File: src/rtl/enable_tick_gen.sv
// enable_tick_gen: NUM_CH independent programmable periodic/one-shot one-cycle enable pulses
module enable_tick_gen #(
  parameter int CLK_FREQ = 50_000_000,
  parameter int NUM_CH = 4,
  parameter int CNT_W = 26,
  parameter int CH_W = (NUM_CH > 1) ? $clog2(NUM_CH) : 1
) (
  input  logic              enable_clock,
  input  logic              enable_reset,
  input  logic              cfg_wr,
  input  logic [CH_W-1:0]   cfg_ch,
  input  logic [CNT_W-1:0]  cfg_period,
  input  logic              cfg_oneshot,
  input  logic [NUM_CH-1:0] ch_run,
  input  logic [NUM_CH-1:0] ch_clear,
  output logic [NUM_CH-1:0] pulse_out,
  output logic [NUM_CH-1:0] ch_busy,
  output logic              cfg_err
);
  logic cfg_ok;
  logic [NUM_CH-1:0] done;
  assign cfg_ok = (cfg_period != '0) && (int'(cfg_ch) < NUM_CH);
  assign ch_busy = ch_run & ~done;
  always_ff @(posedge enable_clock) cfg_err <= enable_reset ? 1'b0 : cfg_wr & ~cfg_ok;
  for (genvar g = 0; g < NUM_CH; g++) begin : g_ch
    logic [CNT_W-1:0] cnt, period;
    logic oneshot, d, p, rq, wrap, active;
    assign wrap = cnt == period - 1'b1;
    assign active = ch_run[g] & (~d | ~rq);
    assign done[g] = d;
    assign pulse_out[g] = p;
    always_ff @(posedge enable_clock) begin
      rq <= enable_reset ? 1'b0 : ch_run[g];
      if (enable_reset) begin
        cnt <= '0;
        period <= CNT_W'(CLK_FREQ);
        oneshot <= 1'b0;
        d <= 1'b0;
        p <= 1'b0;
      end else if (ch_clear[g]) begin
        cnt <= '0;
        d <= 1'b0;
        p <= 1'b0;
      end else if (cfg_wr && cfg_ok && cfg_ch == CH_W'(g)) begin
        period <= cfg_period;
        oneshot <= cfg_oneshot;
        cnt <= '0;
        d <= 1'b0;
        p <= 1'b0;
      end else if (active) begin
        cnt <= wrap ? '0 : cnt + 1'b1;
        p <= wrap;
        d <= wrap & oneshot;
      end else begin
        p <= 1'b0;
      end
    end
  end
endmodule

File: config.mk
export PLATFORM = ihp-sg13g2
export DESIGN_NAME = enable_tick_gen
export DESIGN_NICKNAME = d
export VERILOG_FILES = /design/src/rtl/enable_tick_gen.sv
export SDC_FILE = /design/constraint.sdc
export NUM_CORES = 1
export LEC_CHECK = 0
export ABC_AREA = 1
export BUFFER_PORTS_ARGS = -buffer_cell sg13g2_buf_4
export CELL_PAD_IN_SITES_DETAIL_PLACEMENT = 2
export CELL_PAD_IN_SITES_GLOBAL_PLACEMENT = 2
export CORE_MARGIN = 22
export CORE_UTILIZATION = 41
export DETAILED_ROUTE_END_ITERATION = 8
export HOLD_SLACK_MARGIN = 0.1
export PLACE_DENSITY_LB_ADDON = 0.1
export SLEW_MARGIN = 40
export SYNTH_ARGS = -nofsm -noshare
export SYNTH_HDL_FRONTEND = slang
export SYNTH_SLANG_ARGS = --single-unit
File: constraint.sdc
create_clock -name enable_clock -period 3.05 [get_ports enable_clock]
set_input_delay 0.1525 -clock enable_clock [delete_from_list [all_inputs] [get_ports enable_clock]]
set_output_delay 0.1525 -clock enable_clock [all_outputs]
set_load 0.1 [all_outputs]
File: ihp-sg13g2_excerpts/config.mk
# From ihp-sg13g2/config.mk (excerpt)
# The design's config.mk overrides what is set with ?=.
export DONT_USE_CELLS += \
sg13g2_lgcp_1 \
sg13g2_sighold \
sg13g2_slgcp_1 \
sg13g2_dfrbp_2
export CORE_MARGIN ?= 17.5
export PLACE_DENSITY ?= 0.65
export MIN_ROUTING_LAYER    ?= Metal2
export MAX_ROUTING_LAYER    ?= Metal5
File: ihp-sg13g2_excerpts/tech.lef
# From ihp-sg13g2/lef/sg13g2_tech.lef (excerpt)
LAYER Metal2
  TYPE ROUTING ;
  DIRECTION VERTICAL ;
  PITCH 0.48 ;
  WIDTH 0.20 ;
END Metal2
LAYER Metal3
  TYPE ROUTING ;
  DIRECTION HORIZONTAL ;
  PITCH 0.42 ;
  WIDTH 0.20 ;
END Metal3
LAYER Metal4
  TYPE ROUTING ;
  DIRECTION VERTICAL ;
  PITCH 0.48 ;
  WIDTH 0.20 ;
END Metal4
LAYER Metal5
  TYPE ROUTING ;
  DIRECTION HORIZONTAL ;
  PITCH 0.42 ;
  WIDTH 0.20 ;
END Metal5
# From ihp-sg13g2/lef/sg13g2_stdcell.lef (excerpt)
SITE CoreSite
  CLASS CORE ;
  SIZE 0.48 BY 3.78 ;
END CoreSite
File: ihp-sg13g2_excerpts/setRC.tcl
# From ihp-sg13g2/setRC.tcl (excerpt)
# kohm/um and pF/um, for estimates until the routed wires are extracted.
set_layer_rc -layer Metal2 -resistance 2.53519E-03 -capacitance 1.69121E-04
set_layer_rc -layer Metal3 -resistance 1.54329E-03 -capacitance 1.82832E-04
set_layer_rc -layer Metal4 -resistance 6.31424E-04 -capacitance 1.66454E-04
set_layer_rc -layer Metal5 -resistance 6.84051E-04 -capacitance 8.57431E-05
set_wire_rc -signal -resistance 2.07259E-03 -capacitance 1.73072E-04
set_wire_rc -clock -resistance 2.48603E-03 -capacitance 1.44812E-04
File: ihp-sg13g2_excerpts/cells.lib
/* Parts of the Liberty data used for synthesis and timing (excerpt, values as in the source).
   Cells: for some kinds of gate, the type with the most total area after synthesis of the first
   run. Some cells of the worst setup path after synthesis of the first run are included. Some of
   that path's arcs have their delay table, in full. The other tables are samples, cut to their
   first index points. Other cells, attributes and tables are omitted. */
/* ihp-sg13g2/lib/sg13g2_stdcell_typ_1p20V_25C.lib */
library (sg13g2_stdcell_typ_1p20V_25C) {
  delay_model : table_lookup;
  capacitive_load_unit (1,pf);
  leakage_power_unit : "1pW";
  time_unit : "1ns";
  voltage_unit : "1V";
  nom_temperature : 25;
  nom_voltage : 1.2;
  operating_conditions (sg13g2_stdcell_typ_1p20V_25C) {
    process : 1;
    temperature : 25;
    voltage : 1.2;
  }
  power_lut_template (POWER_7x7ds1) {
    variable_1 : input_transition_time;
    variable_2 : total_output_net_capacitance;
  }
  lu_table_template (TIMING_DELAY_7x7ds1) {
    variable_1 : input_net_transition;
    variable_2 : total_output_net_capacitance;
  }
  power_lut_template (passive_POWER_7x1ds1) {
    variable_1 : input_transition_time;
  }
  cell (sg13g2_a21oi_1) {
    area : 9.072;
    cell_leakage_power : 114.477;
    pin (Y) {
      direction : "output";
      function : "!((A1*A2)+B1)";
      max_capacitance : 0.3;
    }
    pin (A1) {
      direction : "input";
      capacitance : 0.00301392;
      rise_capacitance : 0.00298592;
      fall_capacitance : 0.00304192;
    }
    pin (A2) {
      direction : "input";
      capacitance : 0.00304949;
      rise_capacitance : 0.00309582;
      fall_capacitance : 0.00300316;
    }
    pin (B1) {
      direction : "input";
      capacitance : 0.00287829;
      rise_capacitance : 0.0029488;
      fall_capacitance : 0.00280779;
    }
  }
  cell (sg13g2_dfrbpq_1) {
    area : 48.9888;
    cell_leakage_power : 510.516;
    pin (Q) {
      direction : "output";
      function : "IQ";
      max_capacitance : 0.3;
      timing () {
        related_pin : "CLK";
        timing_sense : non_unate;
        timing_type : rising_edge;
        cell_fall (TIMING_DELAY_7x7ds1) {
          index_1 ("0.0186, 0.0966, 0.174, 0.3294, 0.6408, 1.263, 2.5074");
          index_2 ("0.001, 0.0234, 0.039, 0.0648, 0.108, 0.18, 0.3");
          values ( \
            "0.154285, 0.209118, 0.243731, 0.300859, 0.396453, 0.555453, 0.820278", \
            "0.191894, 0.246853, 0.281603, 0.338701, 0.434144, 0.593605, 0.857955", \
            "0.217177, 0.272107, 0.306819, 0.363899, 0.459339, 0.618299, 0.883161", \
            "0.253708, 0.308658, 0.343414, 0.400468, 0.495945, 0.654813, 0.919667", \
            "0.304544, 0.359502, 0.394272, 0.451322, 0.546755, 0.705678, 0.97054", \
            "0.373717, 0.428682, 0.463415, 0.520528, 0.615938, 0.774976, 1.03977", \
            "0.460282, 0.51517, 0.549932, 0.607023, 0.702482, 0.861511, 1.12629" \
          );
        }
      }
    }
    pin (CLK) {
      direction : "input";
      capacitance : 0.00276968;
      rise_capacitance : 0.00296935;
      fall_capacitance : 0.00253673;
      internal_power () {
        rise_power (passive_POWER_7x1ds1) {
          index_1 ("0.0186, 0.0966");
          values ( \
            "0.0110468, 0.0106605" \
          );
        }
      }
    }
    pin (D) {
      direction : "input";
      capacitance : 0.00141962;
      rise_capacitance : 0.00140953;
      fall_capacitance : 0.00142972;
    }
    pin (RESET_B) {
      direction : "input";
      capacitance : 0.00508666;
      rise_capacitance : 0.00509659;
      fall_capacitance : 0.00507838;
    }
    ff (IQ,IQN) {
      clear : "RESET_B'";
      clocked_on : "CLK";
      next_state : "D";
    }
  }
  cell (sg13g2_nand2_1) {
    area : 7.2576;
    cell_leakage_power : 81.2456;
    pin (Y) {
      direction : "output";
      function : "!(A*B)";
      max_capacitance : 0.3;
      timing () {
        related_pin : "B";
        timing_sense : negative_unate;
        timing_type : combinational;
        cell_fall (TIMING_DELAY_7x7ds1) {
          index_1 ("0.0186, 0.0966, 0.174, 0.3294, 0.6408, 1.263, 2.5074");
          index_2 ("0.001, 0.0234, 0.039, 0.0648, 0.108, 0.18, 0.3");
          values ( \
            "0.0350609, 0.128175, 0.191859, 0.297118, 0.473446, 0.766725, 1.25585", \
            "0.0596944, 0.16506, 0.229528, 0.335047, 0.5114, 0.805367, 1.2942", \
            "0.0739712, 0.196359, 0.264002, 0.370969, 0.547623, 0.84148, 1.33094", \
            "0.0923331, 0.247586, 0.323694, 0.43819, 0.618674, 0.913244, 1.40263", \
            "0.116725, 0.327295, 0.421046, 0.55329, 0.750662, 1.05624, 1.54838", \
            "0.151386, 0.445147, 0.56843, 0.735453, 0.970356, 1.31214, 1.83084", \
            "0.202186, 0.606791, 0.781096, 1.00635, 1.30755, 1.72415, 2.31785" \
          );
        }
      }
    }
    pin (A) {
      direction : "input";
      capacitance : 0.00288593;
      rise_capacitance : 0.00292764;
      fall_capacitance : 0.00284422;
    }
    pin (B) {
      direction : "input";
      capacitance : 0.00297812;
      rise_capacitance : 0.00309603;
      fall_capacitance : 0.0028602;
    }
  }
  cell (sg13g2_nor2_1) {
    area : 7.2576;
    cell_leakage_power : 82.9235;
    pin (Y) {
      direction : "output";
      function : "!(A+B)";
      max_capacitance : 0.3;
    }
    pin (A) {
      direction : "input";
      capacitance : 0.00304068;
      rise_capacitance : 0.00301218;
      fall_capacitance : 0.00306918;
    }
    pin (B) {
      direction : "input";
      capacitance : 0.00291906;
      rise_capacitance : 0.00299277;
      fall_capacitance : 0.00284534;
    }
  }
  cell (sg13g2_xnor2_1) {
    area : 14.5152;
    cell_leakage_power : 194.767;
    pin (Y) {
      direction : "output";
      function : "!(A^B)";
      max_capacitance : 0.3;
      internal_power () {
        related_pin : "B";
        rise_power (POWER_7x7ds1) {
          index_1 ("0.0186, 0.0966");
          index_2 ("0.001, 0.0234, 0.039");
          values ( \
            "0.00795466, 0.0079216, 0.00774113", \
            "0.00761747, 0.00777512, 0.00773681" \
          );
        }
      }
    }
    pin (A) {
      direction : "input";
      capacitance : 0.00562179;
      rise_capacitance : 0.00565498;
      fall_capacitance : 0.0055886;
    }
    pin (B) {
      direction : "input";
      capacitance : 0.00508831;
      rise_capacitance : 0.00510961;
      fall_capacitance : 0.00506701;
    }
  }
}
After elaboration in Yosys (flattened, before gate mapping)
Index checks and enable logic that the tools add are counted.

Add/sub/neg operators: 8. Equal/unequal tests: 7. Mux-type cells: 4. Bitwise gates (word level): 32. Reduce and logical (&&, ||, !) cells: 19.

Operator list (count): adder 26 x 1 -> 26 bit (second input constant) (4); == test 26 bit (4); 2-to-1 mux 26 bit (4); subtractor 26 x 1 -> 26 bit (second input constant) (4); nonzero test 26 bit (1); inverter 1 bit (17); OR reduction 4 bit (4); OR reduction 3 bit (4); AND 1 bit (9); AND reduction 2 bit (4); logical AND 1 bit (5); AND 4 bit (1); == test 2 bit (second input constant) (2); inverter 4 bit (1); OR 1 bit (4); == test 2 x 1 -> 1 bit (second input constant) (1); zero test 2 bit (1).

Flip-flop bits (word level): 225. Word-level logic and storage cells: 95.

Depth between registers and ports, before layout
Gate-level depths: netlist of the first run.

Depth in word-level cells: 5. Mapped depth: 27. Gate-level depth less buffers: 27.

Worst setup path after synthesis of the first run
Ideal clock, no wire load.

Path kind: register to register. From: register g_ch[3].period[0]. To: register g_ch[3].cnt[11]. Arrival: 2397 ps. Data required time: 2929 ps. Path slack: 532 ps. Cell stages (with the launch flop): 23. Path buffers: 2. Period minus slack after synthesis: 2518 ps. Cell sequence: dfrbpq_1 nor2_2 nand3_1 nor2_2 nand2_2 nor2_2 nand4_1 nor3_2 nand4_1 nor3_2 nand4_1 nor2_2 nand3_1 nand2_1 nor2_1 nor2_1 nand2_1 nor2_2 nand2_2 nand2_2 buf_8 buf_16 nor2_2.

Cells in the longest elaborated chain, start to end: 3.

RTL lines: start: declaration (RTL line 26) `logic [CNT_W-1:0] cnt, period;`; start signal: assignment (RTL line 36) `period <= CNT_W'(CLK_FREQ);`; start signal: assignment (RTL line 45) `period <= cfg_period;`; subtractor 26 x 1 -> 26 bit (RTL line 28) `assign wrap = cnt == period - 1'b1;`; == test 26 bit (RTL line 28); 2-to-1 mux 26 bit (RTL line 51) `cnt <= wrap ? '0 : cnt + 1'b1;`; end signal: assignment (RTL line 51); end: declaration (RTL line 26).

Every way passes these cells. A chain may end at the register's enable or synchronous reset.

Worst setup path in the final report of the first run
From: register g_ch[2].period[1]. To: register g_ch[2].cnt[4].

Cells in the longest elaborated chain, start to end: 3.

RTL lines (RTL line): start: declaration (26); start signal: assignment (36); start signal: assignment (45); subtractor 26 x 1 -> 26 bit (28); == test 26 bit (28); 2-to-1 mux 26 bit (51); end signal: assignment (51); end: declaration (26).

Every way passes these cells.

The excerpt's cells in the synthesized netlist of the first run
Cells by type: dfrbpq_1 (count 225, area of all instances 11022.5 µm²); xnor2_1 (count 154, area of all instances 2235.3 µm²); nand2_1 (count 293, area of all instances 2126.5 µm²); nor2_1 (count 182, area of all instances 1320.9 µm²); a21oi_1 (count 136, area of all instances 1233.8 µm²); types not in the excerpt (24) (count 665, area of all instances 5795.2 µm²); all cells (count 1655, area of all instances 23734.1 µm²).

Slew, load and delay along the worst setup path after synthesis of the first run
Ideal clock, no wire load.

Path kind: register to register. Launch clock arrival: 0.0000 ns.

Arcs: dfrbpq_1 (pins CLK to Q, edge in and out rise to fall, input transition 0.0000 ns, output load 0.0151 pF, cell delay 0.1798 ns, output arrival 0.1798 ns); nor2_2 (pins A to Y, edge in and out fall to rise, input transition 0.0549 ns, output load 0.0110 pF, cell delay 0.0816 ns, output arrival 0.2615 ns); nand3_1 (pins A to Y, edge in and out rise to fall, input transition 0.0681 ns, output load 0.0128 pF, cell delay 0.1355 ns, output arrival 0.3969 ns); nor2_2 (pins B to Y, edge in and out fall to rise, input transition 0.1321 ns, output load 0.0108 pF, cell delay 0.0957 ns, output arrival 0.4926 ns); nand2_2 (pins A to Y, edge in and out rise to fall, input transition 0.0804 ns, output load 0.0105 pF, cell delay 0.0686 ns, output arrival 0.5613 ns); nor2_2 (pins B to Y, edge in and out fall to rise, input transition 0.0537 ns, output load 0.0109 pF, cell delay 0.0732 ns, output arrival 0.6345 ns); nand4_1 (pins A to Y, edge in and out rise to fall, input transition 0.0680 ns, output load 0.0162 pF, cell delay 0.1981 ns, output arrival 0.8326 ns); nor3_2 (pins C to Y, edge in and out fall to rise, input transition 0.2113 ns, output load 0.0139 pF, cell delay 0.1556 ns, output arrival 0.9882 ns); nand4_1 (pins A to Y, edge in and out rise to fall, input transition 0.1466 ns, output load 0.0161 pF, cell delay 0.2276 ns, output arrival 1.2158 ns); nor3_2 (pins C to Y, edge in and out fall to rise, input transition 0.2191 ns, output load 0.0139 pF, cell delay 0.1572 ns, output arrival 1.3730 ns); nand4_1 (pins A to Y, edge in and out rise to fall, input transition 0.1477 ns, output load 0.0134 pF, cell delay 0.2038 ns, output arrival 1.5768 ns); nor2_2 (pins B to Y, edge in and out fall to rise, input transition 0.1923 ns, output load 0.0088 pF, cell delay 0.0995 ns, output arrival 1.6763 ns); nand3_1 (pins A to Y, edge in and out rise to fall, input transition 0.0826 ns, output load 0.0117 pF, cell delay 0.1343 ns, output arrival 1.8106 ns); nand2_1 (pins B to Y, edge in and out fall to rise, input transition 0.1256 ns, output load 0.0061 pF, cell delay 0.0776 ns, output arrival 1.8882 ns); nor2_1 (pins B to Y, edge in and out rise to fall, input transition 0.0579 ns, output load 0.0028 pF, cell delay 0.0380 ns, output arrival 1.9261 ns); nor2_1 (pins B to Y, edge in and out fall to rise, input transition 0.0250 ns, output load 0.0031 pF, cell delay 0.0498 ns, output arrival 1.9759 ns); nand2_1 (pins B to Y, edge in and out rise to fall, input transition 0.0456 ns, output load 0.0058 pF, cell delay 0.0647 ns, output arrival 2.0406 ns); nor2_2 (pins A to Y, edge in and out fall to rise, input transition 0.0513 ns, output load 0.0086 pF, cell delay 0.0728 ns, output arrival 2.1134 ns); nand2_2 (pins A to Y, edge in and out rise to fall, input transition 0.0632 ns, output load 0.0083 pF, cell delay 0.0577 ns, output arrival 2.1712 ns); nand2_2 (pins A to Y, edge in and out fall to rise, input transition 0.0498 ns, output load 0.0087 pF, cell delay 0.0406 ns, output arrival 2.2118 ns); buf_8 (pins A to X, edge in and out rise to rise, input transition 0.0362 ns, output load 0.0526 pF, cell delay 0.0847 ns, output arrival 2.2965 ns); buf_16 (pins A to X, edge in and out rise to rise, input transition 0.0400 ns, output load 0.0575 pF, cell delay 0.0775 ns, output arrival 2.3740 ns); nor2_2 (pins B to Y, edge in and out rise to fall, input transition 0.0291 ns, output load 0.0014 pF, cell delay 0.0229 ns, output arrival 2.3969 ns).

Arrival: 2.3969 ns. Data required time: 2.9289 ns. Path slack: 0.5320 ns.

==> summary.md, run 1 <==
| Metric | Value |
|---|---|
| Metal4 wire len | 903 um |
| Leak | 1880 nW |
| WL Metal3 | about 23 mm |
| Top post-synthesis cells by area | dfrbpq_1, xnor2_1, nand2_1 |
| Period utilization | a little over 90% |
| CP arrival | 3000 ps |
| XOR/XNOR Fraction of Synth Area | between 10% and 20% |
| Yosys warns | 1 |
| Initial DRC Count | 424 |
| Worst slew margin | roughly 83% |
| Die area | between 80000 and 90000 sq um |
| Commonest non-fill, non-tap cells in the layout | nand2_1, tiehi, dfrbpq_1 |
| Routed WL | about 54 mm |
| Status | completed |
| Fin. max-slew vios | 0 |
| Clk Latency, worst-skew pair | 290 ps |
| CTS buffer count | 38 |
| Antenna violations before repair | 0 |
| Mapped Cells | roughly 1700 |
| Metal2 wire length | just over 30 mm |
| Worst VDD drop | approximately 5.9 mV |
| Routability cong. | roughly 0.47 |
| IO Port Bufs | 48 |
| Crit Path Category | flop to flop |
| Dpl cell area | around 26000 sq um |
| Critical path launch point type | flop |
| Syn avg cell area | ~14 sq um |
| Actual slew at the worst max-slew pin | 418 ps |
| Num Clock Sinks | approximately 230 |
| Crit. End Element | flop |
| Most common cell after layout, fill and taps aside | nand2_1 |
| Main combinational cell family by area after synthesis | simple AND/OR/NAND/NOR gates |
| Simple logic cell fraction of the synthesized area | about a quarter |
| Mux contribution to synthesized area | 0% |
| Clock slew seen by the registers of the worst setup and hold paths | approximately 30 ps |
| Share of layout cells above drive strength 1 | a little under a tenth |
| Vias in the first global route | 12200 |
| Root Buffer | buf_8 |
| Max Root-Sink Buffers | 3 |
| Via density | between 5 and 6 |
| Hold Vio Cnt, Final | 0 |
| CP max FO | 8 |
| Starting density of the core | about two fifths |
| Number of DRC violations after detailed routing | 0 |
| Mapped Area | about 24000 sq um |
| Max Cap Viol | 0 |
| Core area | roughly 57000 sq um |
| Synthesized flop and latch total | approximately 230 |
| Final min period | 2830 ps |
| Unrepaired setup endpoints after global routing | yes |
| Inserted Diodes | 0 |
| H-tree depth | 3 |
| Tapcell count | 0 |
| Synth top area share | a little under half |
| Worst Hold Class | input port to flop |
| Total track usage | 8.74% |
| PwrDens | between 200 and 300 nW/um^2 |
| Detail Placement HPWL | 41.5 mm |
| Die Width | between 200 and 300 um |
| Sequential fraction of the synthesis area | 46.4% |
| Clock Skews | approximately 6.6 ps |
| Number of max-fanout violations in the final report | 0 |
| Core Rows | 63 |
| Layout area overhead | 19.5% |
| Top-Level Pins | between 40 and 50 |
| Post-detailed-route wirelength per cell | around 27 um |
| Hold WS | about 120 ps |
| CTS tree | built |
| Routed Antenna Nets | 0 |
| Final Setup Violations | 0 |
| Final #Nets | roughly 2100 |
| Final instance area | roughly 28000 sq um |
| Yosys cell types | 29 |
| Post-synth top flop | dfrbpq_1 |
| Vias | 11100 |
| Die Y | 285 um |
| Detailed Routing Iterations Pass 1 | 4 |
| Peak Freq | around 350 MHz |
| Req. time, crit path | 3220 ps |
| Largest net degree at the start of global routing | 9 |
| Complex-gate fraction of the synthesized area | roughly 9.8% |
| Total grt overflow | 0 |
| First-pass GRT wire length | 83.2 mm |
| Synth area leader | dfrbpq_1 |
-- worst max-delay path, stage by stage, from the launching register on --
cell      delay (ps)
dfrbpq_1         230
nor2_2           100
nand4_1          190
nor3_2           120
nand4_1          170
nor3_2           140
nand4_1          220
nor3_2           150
nand4_1          200
nor3_1           220
nand3_1          210
o21ai_1          140
nand2_1           90
nand2_1           70
nand2_1          100
nand2_2          130
buf_2            170
nor2_1            60
-- cells in the mapped netlist (2+ instances only) --
cell type,n
nand2_1,293
a21oi_1,136
nor2_1,182
nand4_1,33
nor3_1,24
nand3_1,97
o21ai_1,119
buf_2,4
xnor2_1,154
and3_1,3
buf_8,6
nand2_2,4
inv_2,4
nor2_2,32
nand2b_1,15
buf_1,43
inv_1,199
buf_4,7
nor4_1,11
xor2_1,21
dfrbpq_1,225
nor2b_1,23
nor3_2,13
buf_16,2
-- state kept, by name, indices dropped and copies added, names as in the netlist --
| register | count |
|---|---|
| g_ch.oneshot | 4 |
| g_ch.period | 104 |
| g_ch.rq | 4 |
| g_ch.d | 4 |
| g_ch.p | 4 |
| g_ch.cnt | 104 |
| cfg_err | 1 |
-- power by group --
part           switching, mW  total [mW]  internal, mW
Sequential            0.0291        4.01          3.98
Clock                  0.924        2.71          1.79
Combinational          0.269       0.413         0.144
-- path summary, 6_finish.rpt --
| check | start | end | depth (start not counted) | slack (ps) |
|---|---|---|---|---|
| setup reg to reg | g_ch[2].period[1] | g_ch[2].cnt[4] | 17 | 220 |
| hold / removal | cfg_period[18] | g_ch[1].period[18] | 3 | 120 |
| setup / recovery | g_ch[2].period[1] | g_ch[2].cnt[4] | 17 | 220 |
| hold reg to reg | g_ch[1].oneshot | g_ch[1].d | 2 | 310 |
-- cell families (layout without fill, tap and decap cells) --
| logic type | after synthesis | count (layout) |
|---|---|---|
| buf+inv | 265 | 423 |
| simple gates | 732 | 732 |
| xor+xnor | 175 | 175 |
| flops | 225 | 225 |
| other cells | 1 | 225 |
| compound gates | 257 | 257 |
-- repair_timing --
item	in CTS	in global routing
hold buffers	16	1
resized for setup	0	39
endpoints found under the setup margin	17	102
pin swaps	3	20
setup buffers	3	32
endpoints found under the hold margin	18	1
-- final cells by class --
type                    instances  area, sq um
fillers                      3806        28900
flip-flops and latches        225        11000
multi-input cells            1164        11000
repair buffers                177         1850
clock buffers                  42         1710
tie cells                     225         1630
inverters                     203         1110
clock inverters                 1         5.44
-- layer usage --
layer   track usage [%]  part of all wire (%)
Metal2             21.9                    56
Metal3             13.9                    43
Metal4                0                   1.7
Metal5                0                0.0092
-- stage by stage --
step           power [mW]  util [%]  worst slack (ps)  instances  setup TNS (ps)
2_1_floorplan        4.29         -               532       1879               0
3_5_place_dp         4.42      45.3             -59.5       1942            -520
4_1_cts              7.16      48.8              1.65       2004               0
3_3_place_gp         4.41      45.3              81.2       1942               0
5_1_grt              7.33      49.5             -53.2       2037           -1550
6_report             7.14      49.5               223       2037               0
(Power assumes the default switching activity.)
==> inputs of run 2 (changes only) <==
CELL_PAD_IN_SITES_DETAIL_PLACEMENT = 0   (was 2)
CELL_PAD_IN_SITES_GLOBAL_PLACEMENT = 1   (was 2)
CORE_UTILIZATION = 50   (was 41)
clock period = 3.45 ns   (was 3.05 ns; I/O delays follow)
==> run 2 against run 1 <==
Effect of this change: worst hold slack improved by 13 ps; sequential share of layout area increased by 0.73 points; final cell count decreased by 2.4%; utilization grew 9.9 points; largest cell class unchanged; fmax decreased by 8.2%; non-clock buffer count decreased by 48; clock-buffer cell count did not move; combinational power decreased by 19%; register-to-register slack better by 150 ps; via count down 4.7%; sequential power is 12% lower.
==> summary.md, run 2 (same netlist as run 1, synthesis figures left out) <==
| Metric | Value |
|---|---|
| Status | completed |
| Period utilization | 89.2% (-3.5 points) |
| Core Rows | 57 (-9.5%) |
| Unrepaired setup endpoints after global routing | no |
| Post-detailed-route wirelength per cell | 21.8 um (-18%) |
| Number of DRC violations after detailed routing | 0 (unchanged) |
| Worst slack at placement | 273 ps (+332 ps) |
| PwrDens | 225 nW/um^2 (-11%) |
| Commonest non-fill, non-tap cells in the layout | nand2_1, dfrbpq_1, tiehi |
| Max Cap Viol | 0 (unchanged) |
| Actual slew at the worst max-slew pin | 484 ps (+65.8 ps) |
| Routed WL | 43.4 mm (-20%) |
| CP max FO | 8 (unchanged) |
| Inserted Diodes | 0 (unchanged) |
| H-tree depth | 3 (unchanged) |
| IO Port Bufs | 48 (unchanged) |
| Final min period | 3080 ps (+251 ps) |
| Tapcell count | 0 (unchanged) |
| Die Width | 262 um (-8.0%) |
| Detail Placement HPWL | 34.3 mm (-17%) |
| Vias | 10600 (-4.7%) |
| Top flop regs | g_ch.cnt x104, g_ch.period x104 |
| Final worst slack | 372 ps (+149 ps) |
| Routed Antenna Nets | 0 (unchanged) |
| Root Buffer | buf_8 |
| Setup TNS | 0 ps (unchanged) |
| Die area | 68600 sq um (-15%) |
| First-pass GRT wire length | 68.3 mm (-18%) |
| Leak | 1300 nW (-31%) |
| Peak Freq | 325 MHz (-8.2%) |
| Max Root-Sink Buffers | 3 (unchanged) |
| Hold Crit Depth | 3 (unchanged) |
| Total track usage | 8.42% (-0.32 points) |
| Post-cts resize count | 0 (unchanged) |
| Clock Skews | 7.96 ps (+1.37 ps) |
| Reg2Reg Depth | 21 (+4) |
| Num Clock Sinks | 225 (unchanged) |
| Crit Path Category | flop to flop |
| Starting density of the core | 50.7% (+9.2 points) |
| R2r setup slk | 370 ps (+150 ps) |
| Detailed Routing Iterations Pass 1 | 4 (unchanged) |
| Final core utilization | 59.4% (+9.9 points) |
| Worst slew margin | 80.7% (-2.6 points) |
| Most common cell after layout, fill and taps aside | nand2_1 |
| Number of max-fanout violations in the final report | 0 (unchanged) |
| Core area | 46800 sq um (-18%) |
| Final Setup Violations | 0 (unchanged) |
| Crit. End Element | flop |
| Total grt overflow | 0 (unchanged) |
| Req. time, crit path | 3620 ps (+400 ps) |
| CTS tree | built |
| Via density | 5.31 (-2.4%) |
| Vias in the first global route | 10900 (-11%) |
| Largest net degree at the start of global routing | 9 (unchanged) |
| Share of layout cells above drive strength 1 | 7.39% (-1.6 points) |
| Final #Nets | 2026 (-2.3%) |
| Fin. max-slew vios | 0 (unchanged) |
| Clk Latency, worst-skew pair | 290 ps (about the same) |
| Routability cong. | 0.465 (-0.58%) |
| Critical path launch point type | flop |
| Clock slew seen by the registers of the worst setup and hold paths | 30 ps (about the same) |
| Worst Hold Class | input port to flop |
| Die Y | 262 um (-8.0%) |
| Top-Level Pins | 49 (unchanged) |
| Initial DRC Count | 375 (-12%) |
| CP arrival | 3250 ps (+250 ps) |
| Hold Vio Cnt, Final | 0 (unchanged) |
| Antenna violations before repair | 0 (unchanged) |
| CTS buffer count | 38 (unchanged) |
| Worst VDD drop | 8.00 mV (+36%) |
| Layout area overhead | 17.3% |
-- run 2: metrics by stage --
step / cell area, sq um / hold slack, ps / total power [mW] / cells
after CTS: 27800 / 100 / 6.27 / 1982
after global routing: 27800 / 104 / 6.42 / 1989
after global placement: 25900 / 301 / 3.89 / 1931
final: 27800 / 130 / 6.26 / 1989
after floorplan: 25400 / 268 / 3.79 / 1879
after detailed placement: 25900 / 298 / 3.89 / 1931
-- run 2: worst paths after layout --
kind,startpoint,to
worst min register to register,g_ch[3].period[24],g_ch[3].period[24]
worst min-delay path,cfg_period[25],g_ch[1].period[25]
worst max-delay path,g_ch[3].period[0],g_ch[3].cnt[16]
worst max register to register,g_ch[3].period[0],g_ch[3].cnt[16]
-- run 2: final cells by class --
type	instances	area, sq um
clock buffer	42	1710
clock inverter	1	5.44
fill	2622	19000
inverter	203	1110
multi-input combinational	1164	10900
sequential	225	11000
tie	225	1630
timing repair buffer	129	1440
-- run 2: power by group --
group / total, mW / internal, mW / switching, mW
combinational: 0.334 / 0.120 / 0.214
sequential: 3.54 / 3.52 / 0.0237
clock: 2.38 / 1.58 / 0.798
total: 6.26 / 5.22 / 1.04
-- run 2: routing by layer --
metal,share of wire (%),vias up,routed length (um),track usage [%]
Metal5,0,-,0,0
Metal2,53,4547,23100,20.8
Metal1,-,5901,-,-
Metal3,44,105,19200,13.7
Metal4,2.4,0,1040,0
-- run 2: critical path, stage by stage, from the launching register on --
cell and delay [ps]:
dfrbpq_1 210, nor2_2 100, nand3_1 170, nor2_2 110
nand2_2 80, nor2_2 100, nand4_1 230, nor3_2 190
nand4_1 200, nor3_2 170, nand4_1 240, nor2_2 120
nand3_1 180, nand2_1 100, nor2_1 50, nor2_1 60
nand2_1 80, nor2_2 90, nand2_2 70, nand2_2 90
buf_1 240, nor2_2 60
-- run 2: what timing repair did --
item / in CTS / in global routing
endpoints found under the hold margin: 7 / 2
endpoints found under the setup margin: 0 / 33
setup buffers: 0 / 5
hold buffers: 8 / 2
